File: config.mk
export PLATFORM = ihp-sg13g2
export DESIGN_NAME = instr_fetch
export DESIGN_NICKNAME = d
export VERILOG_FILES = /design/src/rtl/instr_fetch.sv
export SDC_FILE = /design/constraint.sdc
export NUM_CORES = 1
export LEC_CHECK = 0
export BUFFER_PORTS_ARGS = -buffer_cell sg13g2_buf_2
export CORE_ASPECT_RATIO = 0.6
export CORE_MARGIN = 20
export CORE_UTILIZATION = 51
export CTS_CLUSTER_SIZE = 4
export DETAILED_ROUTE_END_ITERATION = 8
export PLACE_DENSITY = 0.86
export SLEW_MARGIN = 10
export SYNTH_ARGS = -nofsm -noshare
export SYNTH_HDL_FRONTEND = slang
export SYNTH_SLANG_ARGS = --single-unit
File: constraint.sdc
create_clock -name CLK -period 1.35 [get_ports CLK]
set_input_delay 0.0675 -clock CLK [delete_from_list [all_inputs] [get_ports CLK]]
set_output_delay 0.0675 -clock CLK [all_outputs]
set_load 0.05 [all_outputs]
File: src/rtl/instr_fetch.sv
// instr_fetch: instruction fetch unit with a 2-entry prefetch buffer.
// Memory reads have a fixed 1-cycle latency. A redirect flushes the buffer and
// drops any response still in flight. Requests are throttled so that the
// buffered words plus the in-flight word never exceed 2.
// Optional build macro IFETCH_PERF_EN adds the stall_cnt performance counter.
//
// state | meaning
// IDLE  | no new requests issued; in-flight responses are still captured
// RUN   | requests issued whenever the buffer has room
module instr_fetch #(
    parameter logic [15:0] RESET_PC = 16'h0000
) (
    input  logic        CLK,
    input  logic        reset,
    input  logic        fetch_en,
    output logic        MemRead,
    output logic [15:0] ADDR,
    input  logic [15:0] Mem_Data,
    input  logic        redirect,
    input  logic [15:0] redirect_pc,
    output logic        instr_valid,
    input  logic        instr_ready,
    output logic [15:0] instr,
    output logic [15:0] instr_pc
`ifdef IFETCH_PERF_EN
    ,
    output logic [15:0] stall_cnt
`endif
);

    typedef enum logic {IDLE, RUN} state_t;

    state_t      state_q, state_d;
    logic [15:0] pc_q, pc_d;
    logic [1:0]  occ_q, occ_d;
    logic        inflight_q;
    logic [15:0] req_pc_q;
    logic        rd_ptr_q, wr_ptr_q;
    logic [15:0] buf_instr_q [2];
    logic [15:0] buf_pc_q    [2];

    logic        push, pop;
    logic [1:0]  level;

    assign instr_valid = (occ_q != 2'd0);
    assign instr       = buf_instr_q[rd_ptr_q];
    assign instr_pc    = buf_pc_q[rd_ptr_q];
    assign ADDR        = pc_q;

    // Next-state, issue and buffer-control decisions; redirect overrides everything.
    always_comb begin
        state_d = state_q;
        pc_d    = pc_q;
        occ_d   = occ_q;
        MemRead = 1'b0;
        pop     = 1'b0;
        push    = 1'b0;
        level   = 2'd0;
        if (redirect) begin
            pc_d  = redirect_pc;
            occ_d = 2'd0;
        end else begin
            pop   = instr_valid && instr_ready;
            push  = inflight_q;
            // A word leaving this cycle frees its slot, which keeps streaming gap-free.
            level = occ_q + 2'(inflight_q) - 2'(pop);
            case (state_q)
                IDLE: if (fetch_en) state_d = RUN;
                RUN: begin
                    MemRead = (level < 2'd2);
                    if (!fetch_en) state_d = IDLE;
                end
                default: state_d = IDLE;
            endcase
            if (MemRead) pc_d = pc_q + 16'd1;
            occ_d = occ_q + 2'(push) - 2'(pop);
        end
    end

    // Control state: FSM, pc, occupancy and in-flight tracking.
    always_ff @(posedge CLK or negedge reset) begin
        if (!reset) begin
            state_q    <= IDLE;
            pc_q       <= RESET_PC;
            occ_q      <= 2'd0;
            inflight_q <= 1'b0;
            req_pc_q   <= 16'h0000;
        end else begin
            state_q    <= state_d;
            pc_q       <= pc_d;
            occ_q      <= occ_d;
            inflight_q <= MemRead;
            if (MemRead) req_pc_q <= pc_q;
        end
    end

    // Prefetch buffer storage and pointers; a flush rewinds both pointers.
    always_ff @(posedge CLK or negedge reset) begin
        if (!reset) begin
            rd_ptr_q <= 1'b0;
            wr_ptr_q <= 1'b0;
            for (int i = 0; i < 2; i++) begin
                buf_instr_q[i] <= 16'h0000;
                buf_pc_q[i]    <= 16'h0000;
            end
        end else if (redirect) begin
            rd_ptr_q <= 1'b0;
            wr_ptr_q <= 1'b0;
        end else begin
            if (push) begin
                buf_instr_q[wr_ptr_q] <= Mem_Data;
                buf_pc_q[wr_ptr_q]    <= req_pc_q;
                wr_ptr_q              <= wr_ptr_q + 1'b1;
            end
            if (pop) rd_ptr_q <= rd_ptr_q + 1'b1;
        end
    end

`ifdef IFETCH_PERF_EN
    logic [15:0] stall_q;

    // Count RUN cycles with nothing to deliver, saturating at all-ones.
    always_ff @(posedge CLK or negedge reset) begin
        if (!reset) begin
            stall_q <= 16'h0000;
        end else if (state_q == RUN && !instr_valid && stall_q != 16'hFFFF) begin
            stall_q <= stall_q + 16'd1;
        end
    end

    assign stall_cnt = stall_q;
`endif

endmodule

File: ihp-sg13g2_excerpts/config.mk
# Some lines of ihp-sg13g2/config.mk
# A value set with ?= is a default, which the design's own settings replace.
export DONT_USE_CELLS += \
sg13g2_lgcp_1 \
sg13g2_sighold \
sg13g2_slgcp_1 \
sg13g2_dfrbp_2
export IO_PLACER_V ?= Metal2
export IO_PLACER_H ?= Metal3
export CORE_MARGIN ?= 17.5
export PLACE_DENSITY ?= 0.65
export MIN_ROUTING_LAYER    ?= Metal2
export MAX_ROUTING_LAYER    ?= Metal5
File: ihp-sg13g2_excerpts/tech.lef
# Some lines of ihp-sg13g2/lef/sg13g2_tech.lef
LAYER Metal1
  TYPE ROUTING ;
  DIRECTION HORIZONTAL ;
  PITCH 0.42 ;
  WIDTH 0.16 ;
END Metal1
LAYER Metal2
  TYPE ROUTING ;
  DIRECTION VERTICAL ;
  PITCH 0.48 ;
  WIDTH 0.20 ;
END Metal2
LAYER Metal3
  TYPE ROUTING ;
  DIRECTION HORIZONTAL ;
  PITCH 0.42 ;
  WIDTH 0.20 ;
END Metal3
LAYER Metal4
  TYPE ROUTING ;
  DIRECTION VERTICAL ;
  PITCH 0.48 ;
  WIDTH 0.20 ;
END Metal4
LAYER Metal5
  TYPE ROUTING ;
  DIRECTION HORIZONTAL ;
  PITCH 0.42 ;
  WIDTH 0.20 ;
END Metal5
# Some lines of ihp-sg13g2/lef/sg13g2_stdcell.lef
SITE CoreSite
  CLASS CORE ;
  SIZE 0.48 BY 3.78 ;
END CoreSite
File: ihp-sg13g2_excerpts/setRC.tcl
# Some lines of ihp-sg13g2/setRC.tcl
# kohm/um and pF/um, for estimates until the routed wires are extracted.
set_layer_rc -layer Metal2 -resistance 2.53519E-03 -capacitance 1.69121E-04
set_layer_rc -layer Metal3 -resistance 1.54329E-03 -capacitance 1.82832E-04
set_layer_rc -layer Metal4 -resistance 6.31424E-04 -capacitance 1.66454E-04
set_layer_rc -layer Metal5 -resistance 6.84051E-04 -capacitance 8.57431E-05
set_wire_rc -signal -resistance 2.07259E-03 -capacitance 1.73072E-04
set_wire_rc -clock -resistance 2.48603E-03 -capacitance 1.44812E-04
File: ihp-sg13g2_excerpts/cells.lib
/* Parts of the Liberty data used for synthesis and timing (excerpt, values as in the source). It
   holds, for a selection of cell families, the type with the most total area after synthesis (run
   1). Some cells of the worst setup path after synthesis (run 1) are included. Delay tables are
   given for some arcs of that path. Of an arc's conditions, only those that set its delay on the
   path are kept. The other tables are samples, cut to their first index points. Everything else is
   left out. */
/* ihp-sg13g2/lib/sg13g2_stdcell_typ_1p20V_25C.lib */
library (sg13g2_stdcell_typ_1p20V_25C) {
  delay_model : table_lookup;
  capacitive_load_unit (1,pf);
  leakage_power_unit : "1pW";
  time_unit : "1ns";
  voltage_unit : "1V";
  nom_temperature : 25;
  nom_voltage : 1.2;
  operating_conditions (sg13g2_stdcell_typ_1p20V_25C) {
    process : 1;
    temperature : 25;
    voltage : 1.2;
  }
  lu_table_template (TIMING_DELAY_7x7ds1) {
    variable_1 : input_net_transition;
    variable_2 : total_output_net_capacitance;
  }
  power_lut_template (passive_POWER_7x1ds1) {
    variable_1 : input_transition_time;
  }
  cell (sg13g2_a21o_1) {
    area : 12.7008;
    pin (X) {
      direction : "output";
      function : "((A1*A2)+B1)";
      max_capacitance : 0.3;
      timing () {
        related_pin : "B1";
        timing_sense : positive_unate;
        timing_type : combinational;
        when : "(A1 * !A2)";
        cell_fall (TIMING_DELAY_7x7ds1) {
          index_1 ("0.0186, 0.0966, 0.174, 0.3294, 0.6408, 1.263, 2.5074");
          index_2 ("0.001, 0.0234, 0.039, 0.0648, 0.108, 0.18, 0.3");
          values ( \
            "0.0901402, 0.154753, 0.190701, 0.248833, 0.345181, 0.505336, 0.771759", \
            "0.12255, 0.187535, 0.223801, 0.282021, 0.378277, 0.538487, 0.805015", \
            "0.146158, 0.212662, 0.249121, 0.307515, 0.404032, 0.564307, 0.83072", \
            "0.180788, 0.24963, 0.286374, 0.344934, 0.441959, 0.602351, 0.869126", \
            "0.228856, 0.303456, 0.340949, 0.39918, 0.496167, 0.656833, 0.923722", \
            "0.291131, 0.376099, 0.414691, 0.472539, 0.569275, 0.729958, 0.997325", \
            "0.370661, 0.475097, 0.517637, 0.578478, 0.676273, 0.835808, 1.10286" \
          );
        }
      }
    }
    pin (A1) {
      direction : "input";
      capacitance : 0.00271758;
    }
    pin (A2) {
      direction : "input";
      capacitance : 0.00280734;
    }
    pin (B1) {
      direction : "input";
      capacitance : 0.00263163;
    }
  }
  cell (sg13g2_buf_8) {
    area : 23.5872;
    cell_leakage_power : 692.69;
    pin (X) {
      direction : "output";
      function : "A";
      max_capacitance : 2.4;
    }
    pin (A) {
      direction : "input";
      capacitance : 0.00856578;
    }
  }
  cell (sg13g2_dfrbpq_1) {
    area : 48.9888;
    cell_leakage_power : 510.516;
    pin (Q) {
      direction : "output";
      function : "IQ";
      max_capacitance : 0.3;
      timing () {
        related_pin : "CLK";
        timing_sense : non_unate;
        timing_type : rising_edge;
        cell_rise (TIMING_DELAY_7x7ds1) {
          index_1 ("0.0186, 0.0966, 0.174, 0.3294, 0.6408, 1.263, 2.5074");
          index_2 ("0.001, 0.0234, 0.039, 0.0648, 0.108, 0.18, 0.3");
          values ( \
            "0.156312, 0.221556, 0.264872, 0.336742, 0.456284, 0.655461, 0.98727", \
            "0.193883, 0.259702, 0.303134, 0.374646, 0.494267, 0.693571, 1.02603", \
            "0.219552, 0.28525, 0.328671, 0.400172, 0.519756, 0.718981, 1.05283", \
            "0.258003, 0.323679, 0.367198, 0.438686, 0.558207, 0.75734, 1.0894", \
            "0.313349, 0.378983, 0.422406, 0.494019, 0.613563, 0.812697, 1.14462", \
            "0.389671, 0.455303, 0.498808, 0.570266, 0.689911, 0.889149, 1.22102", \
            "0.492522, 0.55849, 0.601935, 0.673454, 0.793027, 0.992345, 1.32417" \
          );
        }
      }
    }
    pin (CLK) {
      direction : "input";
      capacitance : 0.00276968;
      internal_power () {
        rise_power (passive_POWER_7x1ds1) {
          index_1 ("0.0186, 0.0966, 0.174");
          values ( \
            "0.0110468, 0.0106605, 0.0106869" \
          );
        }
      }
    }
    pin (D) {
      direction : "input";
      capacitance : 0.00141962;
    }
    pin (RESET_B) {
      direction : "input";
      capacitance : 0.00508666;
    }
    ff (IQ,IQN) {
      clear : "RESET_B'";
      clocked_on : "CLK";
      next_state : "D";
    }
  }
  cell (sg13g2_mux2_1) {
    area : 18.144;
    cell_leakage_power : 246.339;
    pin (X) {
      direction : "output";
      function : "(!S*A0)+(S*A1)";
      max_capacitance : 0.3;
    }
    pin (A0) {
      direction : "input";
      capacitance : 0.00278055;
    }
    pin (A1) {
      direction : "input";
      capacitance : 0.00288461;
    }
    pin (S) {
      direction : "input";
      capacitance : 0.00505031;
    }
  }
  cell (sg13g2_nor2b_1) {
    area : 9.072;
    cell_leakage_power : 130.258;
    pin (Y) {
      direction : "output";
      function : "!(A+!B_N)";
      max_capacitance : 0.3;
    }
    pin (A) {
      direction : "input";
      capacitance : 0.00292348;
    }
    pin (B_N) {
      direction : "input";
      capacitance : 0.00226593;
    }
  }
  cell (sg13g2_xnor2_1) {
    area : 14.5152;
    cell_leakage_power : 194.767;
    pin (Y) {
      direction : "output";
      function : "!(A^B)";
      max_capacitance : 0.3;
    }
    pin (A) {
      direction : "input";
      capacitance : 0.00562179;
    }
    pin (B) {
      direction : "input";
      capacitance : 0.00508831;
    }
  }
}
; ---- Yosys cells after proc, flatten, opt, wreduce, memory -nomap -nowiden
; Cells that the tools add are included.
; Widths: inputs -> output; s select.
[totals]
regBits = 102
input_bits = 37
elab_cells = 53
[classes]
add_sub_neg = 5
order_cmp = 4
mux = 23
n_bitwise = 3
reduce_logical = 7
[ops]
columns = op, n
row1 = $mux 16, 9
row2 = $bwmux 32, 2
row3 = $add 16x1->16 const B, 1
row4 = $demux 16 s1, 1
row5 = $mux 1, 10
row6 = $reduce_bool 2->1, 4
row7 = $ge 2x2->1 const B, 2
row8 = $not 1->2, 2
row9 = $add 1x1->1 const B, 2
row10 = $add 2x1->2, 1
row11 = $logic_and 1x1->1, 2
row12 = $lt 2x1->1 const B, 1
row13 = $lt 2x2->1 const B, 1
row14 = $mux 2, 1
row15 = $reduce_and 2->1, 1
row16 = $sub 2x1->2, 1
row17 = $not 1->1, 1

; ---- Logic depth before layout (Yosys ltp)
; Gate-level depths: netlist (run 1).
[logic_depth]
depth_word = 8
depth_mapped = 8
depth_no_buf = 5

; ---- Worst setup path before layout (run 1)
; OpenSTA, ideal clock, no wires.
[synth_timing]
path_type = register to register
start = register pc_q[7], in the netlist ADDR[7]
end = register pc_q[14], in the netlist ADDR[14]
setup_time_ns = 0.119
arrival_ns = 1.256
required_time_ns = 1.231
setup_slack_ns = -0.025
stages_incl_launch_ff = 7
path_buffers = 1
period_less_slack_ns = 1.375
cell_sequence = dfrbpq_1 buf_8 and4_2 nand4_1 nor4_2 mux2_1 a21o_1
[synth_between]
elab_chain_len = 3
[synth_lines]
columns = item, line
row1 = "start, declared", 34  ; logic [15:0] pc_q, pc_d;
row2 = "start signal, assigned", 90  ; pc_q <= pc_d;
row3 = $add 16x1->16, 75  ; if (MemRead) pc_d = pc_q + 16'd1;
row4 = $mux 16, 75
row5 = $mux 16, 59  ; if (redirect) begin
; No other way between the ends. The select of a mux whose other input is x is not followed.
; A chain may end at the register's enable or synchronous reset.

; ---- Final worst setup path (run 1)
[layout_timing]
start = register inflight_q
end = output port MemRead
[layout_between]
elab_chain_len = 6
[layout_lines]
columns = item, line
row1 = "start, declared", 36  ; logic inflight_q;
row2 = "start signal, assigned", 92  ; inflight_q <= MemRead;
row3 = $add 2x1->2, 66  ; level = occ_q + 2'(inflight_q) - 2'(pop);
row4 = $sub 2x1->2, 66
row5 = $lt 2x2->1, 70  ; MemRead = (level < 2'd2);
row6 = $mux 1, 67  ; case (state_q)
row7 = $mux 1 (2 in a row), 59
row8 = "end, declared", 16  ; output logic MemRead,
; No other way between the ends. The select of a mux whose other input is x is not followed.

; ---- Use of the excerpt's cells after synthesis (run 1)
[synth_cells_by_type]
columns = lib_cell, n, total_area_um2
row1 = dfrbpq_1, 102, 4996.9
row2 = mux2_1, 122, 2213.6
row3 = xnor2_1, 9, 130.6
row4 = nor2b_1, 14, 127.0
row5 = buf_8, 5, 117.9
row6 = a21o_1, 8, 101.6
row7 = other types (23), 96, 914.4
row8 = total, 356, 8602.0

; ---- Cell delays on the worst setup path before layout (run 1)
; OpenSTA, ideal clock, no wires.
[synth_path_start]
path_type = register to register
launch_clock_arrival_ns = 0.0000
[synth_arcs]
columns = lib_cell, pins, edges, in_slew_ns, fanout, output_load_pF, arc_delay_ns, t_out_ns
row1 = dfrbpq_1, CLK->Q, rise->rise, 0.0000, 2, 0.0587, 0.3107, 0.3107
row2 = buf_8, A->X, rise->rise, 0.2446, 7, 0.0199, 0.1424, 0.4531
row3 = and4_2, A->X, rise->rise, 0.0342, 3, 0.0093, 0.1667, 0.6198
row4 = nand4_1, D->Y, rise->fall, 0.0591, 2, 0.0086, 0.1573, 0.7771
row5 = nor4_2, C->Y, fall->rise, 0.1576, 3, 0.0104, 0.1863, 0.9634
row6 = mux2_1, S->X, rise->fall, 0.1601, 1, 0.0026, 0.1940, 1.1575
row7 = a21o_1, B1->X, fall->fall, 0.0350, 1, 0.0014, 0.0982, 1.2557
[synth_path_end]
arrival_ns = 1.2557
required_time_ns = 1.2311
setup_slack_ns = -0.0246

==> results of run 1 <==
worst min-delay path by stage:
| stage | from | endpoint | depth (start not counted) |
|---|---|---|---|
| after floorplan | reset | ADDR[10] | 0 |
| after global placement | redirect_pc[3] | ADDR[3] | 3 |
| after detailed placement | redirect_pc[5] | ADDR[5] | 3 |
| after CTS | instr_ready | rd_ptr_q | 4 |
| after global routing | reset | req_pc_q[13] | 1 |
| final | reset | req_pc_q[13] | 1 |
placed cells by master (no fill, tap or decap), types with 6 or more instances in the layout:
| cell | instances |
|---|---|
| nor2_1 | 12 |
| nand2_1 | 11 |
| nor2b_1 | 13 |
| buf_1 | 49 |
| buf_2 | 95 |
| inv_1 | 16 |
| buf_16 | 16 |
| mux2_1 | 121 |
| o21ai_1 | 8 |
| dfrbpq_1 | 96 |
| a21o_1 | 8 |
| buf_4 | 7 |
| dfrbpq_2 | 6 |
| xnor2_1 | 9 |
| dlygate4sd3_1 | 34 |
cell usage after synthesis, types with 2 or more instances:
master / number
buf_4: 7
a21o_1: 8
dfrbpq_1: 102
buf_1: 13
nor3_2: 2
and2_1: 2
nand2b_1: 3
mux2_1: 122
buf_8: 5
nand4_1: 3
nor4_1: 8
nor2_1: 12
nand2_1: 11
inv_1: 6
nor3_1: 5
nand3_1: 4
xnor2_1: 9
nor2b_1: 14
nand3b_1: 2
and4_2: 2
o21ai_1: 8
through the flow:
step / power [W] / worst slack [ns] / setup TNS [ns] / cell area (um2) / utilization, %
floorplan: 0.007189 / 0.001043 / 0 / 8609 / -
global placement: 0.007781 / 0.05538 / 0 / 9544 / 60.46
detailed placement: 0.007858 / 0.04036 / 0 / 9544 / 60.46
CTS: 0.01068 / 0.003404 / 0 / 10950 / 69.37
global route: 0.01096 / -0.06418 / -0.3816 / 11050 / 70.02
finish: 0.01061 / 0.004228 / 0 / 11050 / 70.02
kinds of logic (layout without fill, tap and decap cells):
kind of cell              count (synthesis)  in the layout  synth area share (%)
xor gates and xnor gates                 10             10                 1.687
AOI/OAI and AO/OA                        19             19                 2.425
DFF                                     102            102                 58.09
muxes                                   123            123                 25.97
and+or+nand+nor                          70             70                 7.699
buffers and inverters                    32            220                 4.134
power by group:
group	switching (W)	internal, W
Sequential	0.000359	0.00531
Combinational	0.00121	0.00101
Clock	0.000904	0.00183
area by class of cell:
cell class	instances	area, um2	share of cell area (%)
clock buffers	21	778.4	7.042
multi-input cells	222	3288	29.74
flip-flops and latches	102	5008	45.31
inverters	6	32.66	0.2955
repair buffers	183	1892	17.12
clock inverters	10	54.43	0.4925
worst max-delay path, delay by kind of cell (launching register included):
family	cells	cell delay (ns)
flip-flops	1	0.19
AND/OR/NAND/NOR	2	0.30
buffers and inverters	2	0.26
multiplexers	1	0.23
routing by layer:
metal	track usage (%)	wire, um
Metal5	0	0
Metal4	0	80
Metal3	13.18	7735
Metal2	17.53	8587
registers in the layout (all words and copies together) (netlist names):
name	cells
ADDR	16
buf_instr_q	32
buf_pc_q	32
inflight_q	1
occ_q	2
rd_ptr_q	1
req_pc_q	16
state_q	1
wr_ptr_q	1
repair_timing:
item                                    in CTS  in global routing
pin swaps                                    1                  2
hold buffers                                34                  0
hold endpoints to repair                    50                  0
gates resized for setup                      4                 13
endpoints found under the setup margin       9                 44
setup buffers                                0                  5
==> summary.md, run 1 <==
| Metric | Value |
|---|---|
| Vias | `3246` |
| Pwr Density | `960.3 nW/um2` |
| Proportion of layout cells with a drive suffix above 1 | `25.37%` |
| Fin Hold WS | `0.02928 ns` |
| Wirelength per Cell | `30.15 um` |
| Clock skew | `0.008526 ns` |
| HP Class | `primary input to async pin` |
| Top FF cell, synth | `dfrbpq_1` |
| Max cap viols | `0` |
| CTS sink count | `102` |
| Crit-path most repeated cell | `buf_8` |
| Slew Limit Headroom | `85.52%` |
| Starting density of the core | `54.49%` |
| Reg2Reg Setup Slack | `0.02 ns` |
| H-tree Lvls | `4` |
| Crit. End Element | `output pin` |
| Peak VDD IR | `9.860 mV` |
| Final Instance Count excl. Fillers | `544` |
| Leak | `392.4 nW` |
| CP peak stage delay | `0.23 ns` |
| Die Y-Extent | `140.6 um` |
| Failing checks | `max-fanout violations` |
| Max-slew violations | `0` |
| Final Wtd Congestion | `0.5124` |
| Crit path cell chain | `nor2b_2 > mux2_2 > buf_8 > nor3_2 > buf_8` |
| Fmax | `743.1 MHz` |
| Final WL | `16.40 mm` |
| Die Area | `29200 um2` |
| CP startpoint | `inflight_q` |
| Clock Latency Late Sink | `0.30 ns` |
| # fillers | `669` |
| I/O pins | `87` |
| Crit Path Max Fanout | `6` |
| FF-to-FF End | `req_pc_q[7]` |
| Syn-to-layout area delta | `28.50%` |
| Clk buf depth | `2` |
| Initial antenna violation count | `0` |
| Synth Net Count | `393` |
| Total core area | `15790 um2` |
| Worst Max-Slew Pin Slew | `0.3630 ns` |
| Register area share after synthesis | `58.09%` |
| YS warnings | `1` |
| Netlist cell types | `29` |
| Avg Cell Area, Syn | `24.16 um2` |
| CTS root buf | `buf_8` |
| Mapped cell area | `8602 um2` |
| TAP cells | `0` |
| CP max-delay cell | `mux2_2` |
| CP endpoint | `MemRead` |
| Drt pass-1 iters | `4` |
| Layout Nets | `569` |
| Routed Antenna Nets | `0` |
| Status | `finished with violations` |
| Final min period | `1.346 ns` |
| Total gr overflow | `0` |
| Final hold vios | `0` |
| Inst Count DP | `474` |
| RR Startpoint | `inflight_q` |
| Clock transition at the registers of the reported paths | `0.03 ns` |
| Startpoint type of the worst setup path | `register` |
| Post-DR vias/cell | `5.967` |
| Horiz. Die Dim | `207.7 um` |
| Synth Instances | `356` |
| Global-route wire length before repair | `24.56 mm` |
| R2r worst-path depth | `6` |
| ANT cells | `0` |
| Largest net degree at the start of global routing | `17` |
| Synth area leader | `dfrbpq_1` |
| All-Layer GR Usage | `7.568%` |
| Row count | `25` |
| CP Data Required Time | `1.28 ns` |
| TritonCTS buffer count | `17` |
| Setup-failing EPs final | `0` |
| Share of the synthesized area in the top cell type | `58.09%` |
| Initial DRC count | `120` |
| Setup Crit Path Kind | `register to output pin` |
| Final period util | `99.69%` |
| WP data arrival | `1.28 ns` |
| DP Wirelength | `12.26 mm` |
| CTS tree | `done` |
| Drt drc | `0` |
| Seq cells post-synth | `102` |
| Max-fanout violation count | `1` |
| Synth area leaders | `dfrbpq_1, mux2_1, xnor2_1` |
| Port Buffers | `86` |
| Number of global-route vias before repair | `3559` |
| RSZ-0062 raised after global routing | `yes` |
Note: power is estimated with default switching activity, not from simulation.
==> run 2: changes to the inputs <==
ABC_AREA = 1   (was not set)
CORE_UTILIZATION = 50   (was 51)
PLACE_DENSITY = 0.85   (was 0.86)
==> summary.md, run 2 <==
| Metric | Value |
|---|---|
| CTS tree | `done` |
| Top FF cell, synth | `dfrbpq_1` |
| Regs by FF count | `buf_instr_q: 32 flops, buf_pc_q: 32 flops` |
| Final hold vios | `0` |
| Busiest grt layer | `Metal2` |
| FF-to-FF End | `ADDR[15]` |
| Metal3 Use GR | `11.92%` |
| Peak VDD IR | `12.51 mV` |
| Clock transition at the registers of the reported paths | `0.03 ns` |
| Max cap viols | `0` |
| CP Buf/Inv Count | `1` |
| Layout Nets | `732` |
| Final min period | `1.530 ns` |
| Slew Limit Headroom | `90.27%` |
| I/O pins | `87` |
| WP data arrival | `1.69 ns` |
| Leak | `368.1 nW` |
| Register area share after synthesis | `60.15%` |
| Share of the synthesized area in the top cell type | `60.15%` |
| Worst slack at placement | `-0.07573 ns` |
| Initial DRC count | `316` |
| Top delay family on crit path | `simple AND/OR/NAND/NOR gates` |
| CTS root buf | `buf_8` |
| XOR/XNOR Fraction of Synth Area | `0.8736%` |
| Top-count cell post-synth | `nand2_1` |
| Final period util | `113.3%` |
| Crit. End Element | `register` |
| Final Wtd Congestion | `0.5289` |
| Synth Instances | `473` |
| Synth Net Count | `510` |
| Hold Startpoint | `redirect_pc[5]` |
| Global-route wire length before repair | `26.82 mm` |
| Largest net degree at the start of global routing | `17` |
| Mapped cell area | `8308 um2` |
| Netlist cell types | `21` |
| Inst Count DP | `609` |
| CP Data Required Time | `1.51 ns` |
| Worst Hold Path Cells | `4` |
| RR Startpoint | `ADDR[1]` |
| Initial antenna violation count | `0` |
| Row count | `25` |
| DP Wirelength | `12.70 mm` |
| Setup-failing EPs final | `26` |
| Total core area | `15690 um2` |
| Crit path cell chain | `nand2_2 > nor3_2 > nand4_1 > buf_2 > nor3_2 > nand3_1 > nor3_2 > nand3_1 > nand2b_1 > nand3_1` |
| Failing checks | `max-fanout violations, negative setup slack` |
| Metal2 Track Usage GR | `21.14%` |
| Clock Latency Late Sink | `0.30 ns` |
| R2r worst-path depth | `10` |
| CTS sink count | `102` |
| CP max-delay cell | `dfrbpq_2` |
| Compound-Gate Fraction of Synth Area | `11.24%` |
| Syn-to-layout area delta | `38.52%` |
| Status | `finished with violations` |
| RSZ-0062 raised after global routing | `yes` |
| Drt pass-1 iters | `4` |
| Startpoint type of the worst setup path | `register` |
| Final Instance Count excl. Fillers | `708` |
| Main combinational cell family by area after synthesis | `simple AND/OR/NAND/NOR gates` |
| Grt Metal4 use | `0.3427%` |
| Top cells by count, synth | `nand2_1, dfrbpq_1, o21ai_1` |
| Setup Crit Path Kind | `register to register` |
| TritonCTS buffer count | `17` |
| Vias | `4138` |
| ANT cells | `0` |
| HP Class | `primary input to register` |
| Hold Path End | `ADDR[5]` |
| Worst Max-Slew Pin Slew | `0.2440 ns` |
| Max-slew violations | `0` |
| Die Y-Extent | `139.9 um` |
| Final WS setup | `-0.1796 ns` |
| Max-fanout violation count | `1` |
| Synth area leaders | `dfrbpq_1, nand2_1, o21ai_1` |
| YS warnings | `1` |
| Reg2Reg Setup Slack | `-0.18 ns` |
| Routed Antenna Nets | `0` |
| Die Area | `28870 um2` |
| Synth area leader | `dfrbpq_1` |
| Clock skew | `0.008419 ns` |
| H-tree Lvls | `4` |
| Avg Cell Area, Syn | `17.56 um2` |
| Wirelength per Cell | `25.91 um` |
| Port Buffers | `86` |
| TAP cells | `0` |
| Total gr overflow | `0` |
| Starting density of the core | `52.94%` |
| Post-DR vias/cell | `5.845` |
| Most frequent cells in the layout | `nand2_1, dfrbpq_1, buf_2` |
| Total Power | `0.01317 W` |
| Pwr Density | `1144 nW/um2` |
| Proportion of layout cells with a drive suffix above 1 | `23.02%` |
| Clk buf depth | `2` |
| Share of synthesized cell area in and, or, nand and nor gates | `14.83%` |
| Number of global-route vias before repair | `4136` |
| Drt drc | `0` |
| Most common cell after layout, fill and taps aside | `nand2_1` |
| Post-synthesis mux area share | `7.207%` |
| Seq cells post-synth | `102` |
| Crit Path Max Fanout | `4` |
| Final WL | `18.34 mm` |
| Fmax | `653.8 MHz` |
| CP peak stage delay | `0.19 ns` |
| Horiz. Die Dim | `206.4 um` |
| All-Layer GR Usage | `8.072%` |
## run 2: worst reg2reg max path: cells and delay by family (launching register included)
family,cells,stage delay (ns)
buffers and inverters,1,0.11
flip-flops,1,0.19
AND/OR/NAND/NOR,9,1.10
## run 2: layer usage
layer / vias up / wire length, um
Metal5: - / 0
Metal2: 1886 / 10090
Metal1: 2098 / -
Metal4: 0 / 835
Metal3: 154 / 7412
## run 2: kinds of logic after synthesis
group,after synthesis
AO/OA/AOI/OAI,101
XOR/XNOR,5
buffers and inverters,77
flip-flops,102
multiplexers,33
AND/OR/NAND/NOR,155
## run 2: how the worst max path moves through the flow
stage | start | to | depth (start not counted)
global route | occ_q[0] | ADDR[15] | 12
global placement | ADDR[0] | ADDR[14] | 10
floorplan | ADDR[1] | ADDR[15] | 9
CTS | ADDR[0] | ADDR[15] | 9
detailed placement | occ_q[0] | ADDR[2] | 11
finish | ADDR[1] | ADDR[15] | 10
## run 2: final cells by class
class	instances	area, um2
Sequential cell	102	5006
Fill cell	643	4186
Multi-Input combinational cell	294	2914
Timing Repair Buffer	229	2455
Clock buffer	22	785.6
Inverter	51	293.9
Clock inverter	10	54.43
## run 2: what timing repair did
action                     in CTS  in global routing
setup buffers                  22                 20
hold buffers                   32                  0
resized for setup              14                 51
setup endpoints to repair      21                 36
hold endpoints to repair       48                  0
pin swaps                      10                 12
## run 2: power breakdown
group | switching, W | total, W | internal (W)
Combinational | 0.00257 | 0.00418 | 0.00161
Clock | 0.000915 | 0.00275 | 0.00184
Sequential | 0.000471 | 0.00624 | 0.00576
Total | 0.00395 | 0.0132 | 0.00922
## run 2: through the flow
step	utilization (%)	setup TNS (ns)	hold slack, ns	area (um2)
global route	73.33	-4.454	0.01703	11510
global placement	60.49	0	0.2429	9493
finish	73.33	-1.512	0.02030	11510
CTS	70.59	-0.2943	0.0004853	11080
floorplan	-	-0.4670	0.1645	8335
detailed placement	60.49	-0.8463	0.2481	9493
==> run 3: changes to the inputs <==
REMOVE_ABC_BUFFERS = 1   (was not set)
==> summary.md, run 3 (synthesized netlist as in run 2, its figures left out) <==
| Metric | Value |
|---|---|
| Seq pwr share | `48.0%` |
| Worst Hold Path Cells | `3` |
| Layout Nets | `720` |
| Setup-failing EPs final | `34` |
| Worst Max-Slew Pin Slew | `0.2321 ns` |
| CP Buf/Inv Count | `4` |
| Final WS setup | `-0.1536 ns` |
| Pwr Density | `1153 nW/um2` |
| R2r worst-path depth | `16` |
| Global-route wire length before repair | `26.09 mm` |
| # fillers | `696` |
| Top delay family on crit path | `buffers and inverters` |
| Total core area | `15690 um2` |
| Horiz. Die Dim | `206.4 um` |
| CP Data Required Time | `1.28 ns` |
| Clock transition at the registers of the reported paths | `0.03 ns` |
| Fmax | `665.1 MHz` |
| RR Startpoint | `occ_q[0]` |
| All-Layer GR Usage | `7.783%` |
| Clock skew | `0.005655 ns` |
| Final Instance Count excl. Fillers | `691` |
| Final period util | `111.4%` |
| Routed Antenna Nets | `0` |
| ANT cells | `0` |
| Final min period | `1.504 ns` |
| Leak | `374.1 nW` |
| Crit path cell chain | `inv_2 > a21oi_2 > xnor2_1 > nand2_2 > xnor2_1 > nand3_1 > buf_2 > inv_4 > buf_16` |
| Fin Hold WS | `0.01870 ns` |
| Drt drc | `0` |
| CTS root buf | `buf_8` |
| I/O pins | `87` |
| Clock Latency Late Sink | `0.30 ns` |
| Max-slew violations | `0` |
| CP max-delay cell | `dfrbpq_2` |
| Status | `finished with violations` |
| Post-DR vias/cell | `5.795` |
| Internal power | `0.009078 W` |
| Comb pwr share | `31.2%` |
| Inst Count DP | `611` |
| Vias | `4004` |
| Port Buffers | `86` |
| H-tree Lvls | `4` |
| RSZ-0062 raised after global routing | `yes` |
| Final Wtd Congestion | `0.5429` |
| Number of global-route vias before repair | `4146` |
| FF-to-FF End | `rd_ptr_q` |
| CTS tree | `done` |
| Psw | `0.003838 W` |
| Regs by FF count | `buf_instr_q: 32 flops, buf_pc_q: 32 flops` |
| Clock Power Share | `20.8%` |
| Die Area | `28870 um2` |
| Failing checks | `max-fanout violations, negative setup slack` |
| Peak VDD IR | `21.53 mV` |
| Row count | `25` |
| Proportion of layout cells with a drive suffix above 1 | `22.00%` |
| Most common cell after layout, fill and taps aside | `nand2_1` |
| Largest net degree at the start of global routing | `17` |
| Startpoint type of the worst setup path | `register` |
| Starting density of the core | `52.94%` |
| Die Y-Extent | `139.9 um` |
| CP peak stage delay | `0.19 ns` |
| Hold Path End | `ADDR[15]` |
| Hold Startpoint | `redirect_pc[15]` |
| Clk buf depth | `2` |
| Reg2Reg Setup Slack | `-0.13 ns` |
| WP data arrival | `1.44 ns` |
| Most frequent cells in the layout | `nand2_1, dfrbpq_1, buf_2` |
| Drt pass-1 iters | `4` |
| HP Class | `primary input to register` |
| CTS sink count | `102` |
| Setup Crit Path Kind | `register to output pin` |
| Crit. End Element | `output pin` |
| Crit Path Max Fanout | `5` |
| Switching Fraction | `29.71%` |
| Wirelength per Cell | `25.23 um` |
| TAP cells | `0` |
| Final WL | `17.44 mm` |
| Crit-path most repeated cell | `xnor2_1` |
| TritonCTS buffer count | `17` |
| Slew Limit Headroom | `90.74%` |
| Total gr overflow | `0` |
| Initial antenna violation count | `0` |
| Max-fanout violation count | `1` |
| Initial DRC count | `210` |
| Syn-to-layout area delta | `34.88%` |
| DP Wirelength | `12.65 mm` |
| Max cap viols | `0` |
| Final hold vios | `0` |
-- run 3: cell types whose count changed in the layout (fill, tap and decap cells not counted), sizes merged --
cell,change
dlygate4sd3,-2
buf,-15
-- run 3: through the flow --
stage               area (um2)  utilization [%]  setup slack, ns  power, W  setup TNS [ns]
finish                   11210            71.40          -0.1536   0.01292          -1.593
detailed placement        9544            60.81          -0.1013  0.009992          -1.184
floorplan                 8114                -           -1.112  0.008689          -35.44
global route             11210            71.40          -0.2444   0.01343          -4.284
global placement          9544            60.81          0.03508  0.009857               0
CTS                      10880            69.33        -0.006740   0.01277        -0.01276
-- run 3: final cells by class --
| class | instances | area, um2 | share of cell area (%) |
|---|---|---|---|
| clock inverter | 10 | 54.43 | 0.4858 |
| inverter | 51 | 290.3 | 2.591 |
| timing repair buffer | 217 | 2237 | 19.96 |
| clock buffer | 17 | 749.3 | 6.687 |
| sequential | 102 | 5004 | 44.66 |
| multi-input combinational | 294 | 2870 | 25.62 |
-- run 3: routing by layer --
layer	track usage (%)	wire length [um]
Metal2	18.64	9012
Metal3	13.09	7899
Metal4	0	524
Metal5	0	0
-- run 3: timing repair --
item | in CTS | in global routing
setup endpoints to repair | 21 | 39
setup buffers | 4 | 22
hold endpoints to repair | 46 | 0
hold buffers | 30 | 0
pin swaps | 3 | 5
resized for setup | 11 | 33
-- run 3: worst min-delay path, cell delays in order --
cell     delay (ns)
buf_2          0.05
a22oi_1        0.08
nand3_1        0.05
-- run 3: power by group through the flow --
stage | Combinational, W | Sequential, W | Clock (W)
after CTS | 0.00385 | 0.00621 | 0.00271
after global placement | 0.00367 | 0.00619 | 0
after global routing | 0.00433 | 0.00628 | 0.00281
final | 0.00403 | 0.00620 | 0.00268
after floorplan | 0.00231 | 0.00638 | 0
after detailed placement | 0.00375 | 0.00624 | 0
-- run 3: how the worst max path moves through the flow --
stage,startpoint,cells past startpoint,to,slack [ns]
finish,occ_q[0],9,MemRead,-0.15
global route,occ_q[0],9,MemRead,-0.24
CTS,ADDR[1],9,ADDR[15],-0.007
detailed placement,occ_q[0],11,ADDR[12],-0.10
global placement,occ_q[0],11,ADDR[12],0.04
floorplan,occ_q[0],10,ADDR[15],-1.11
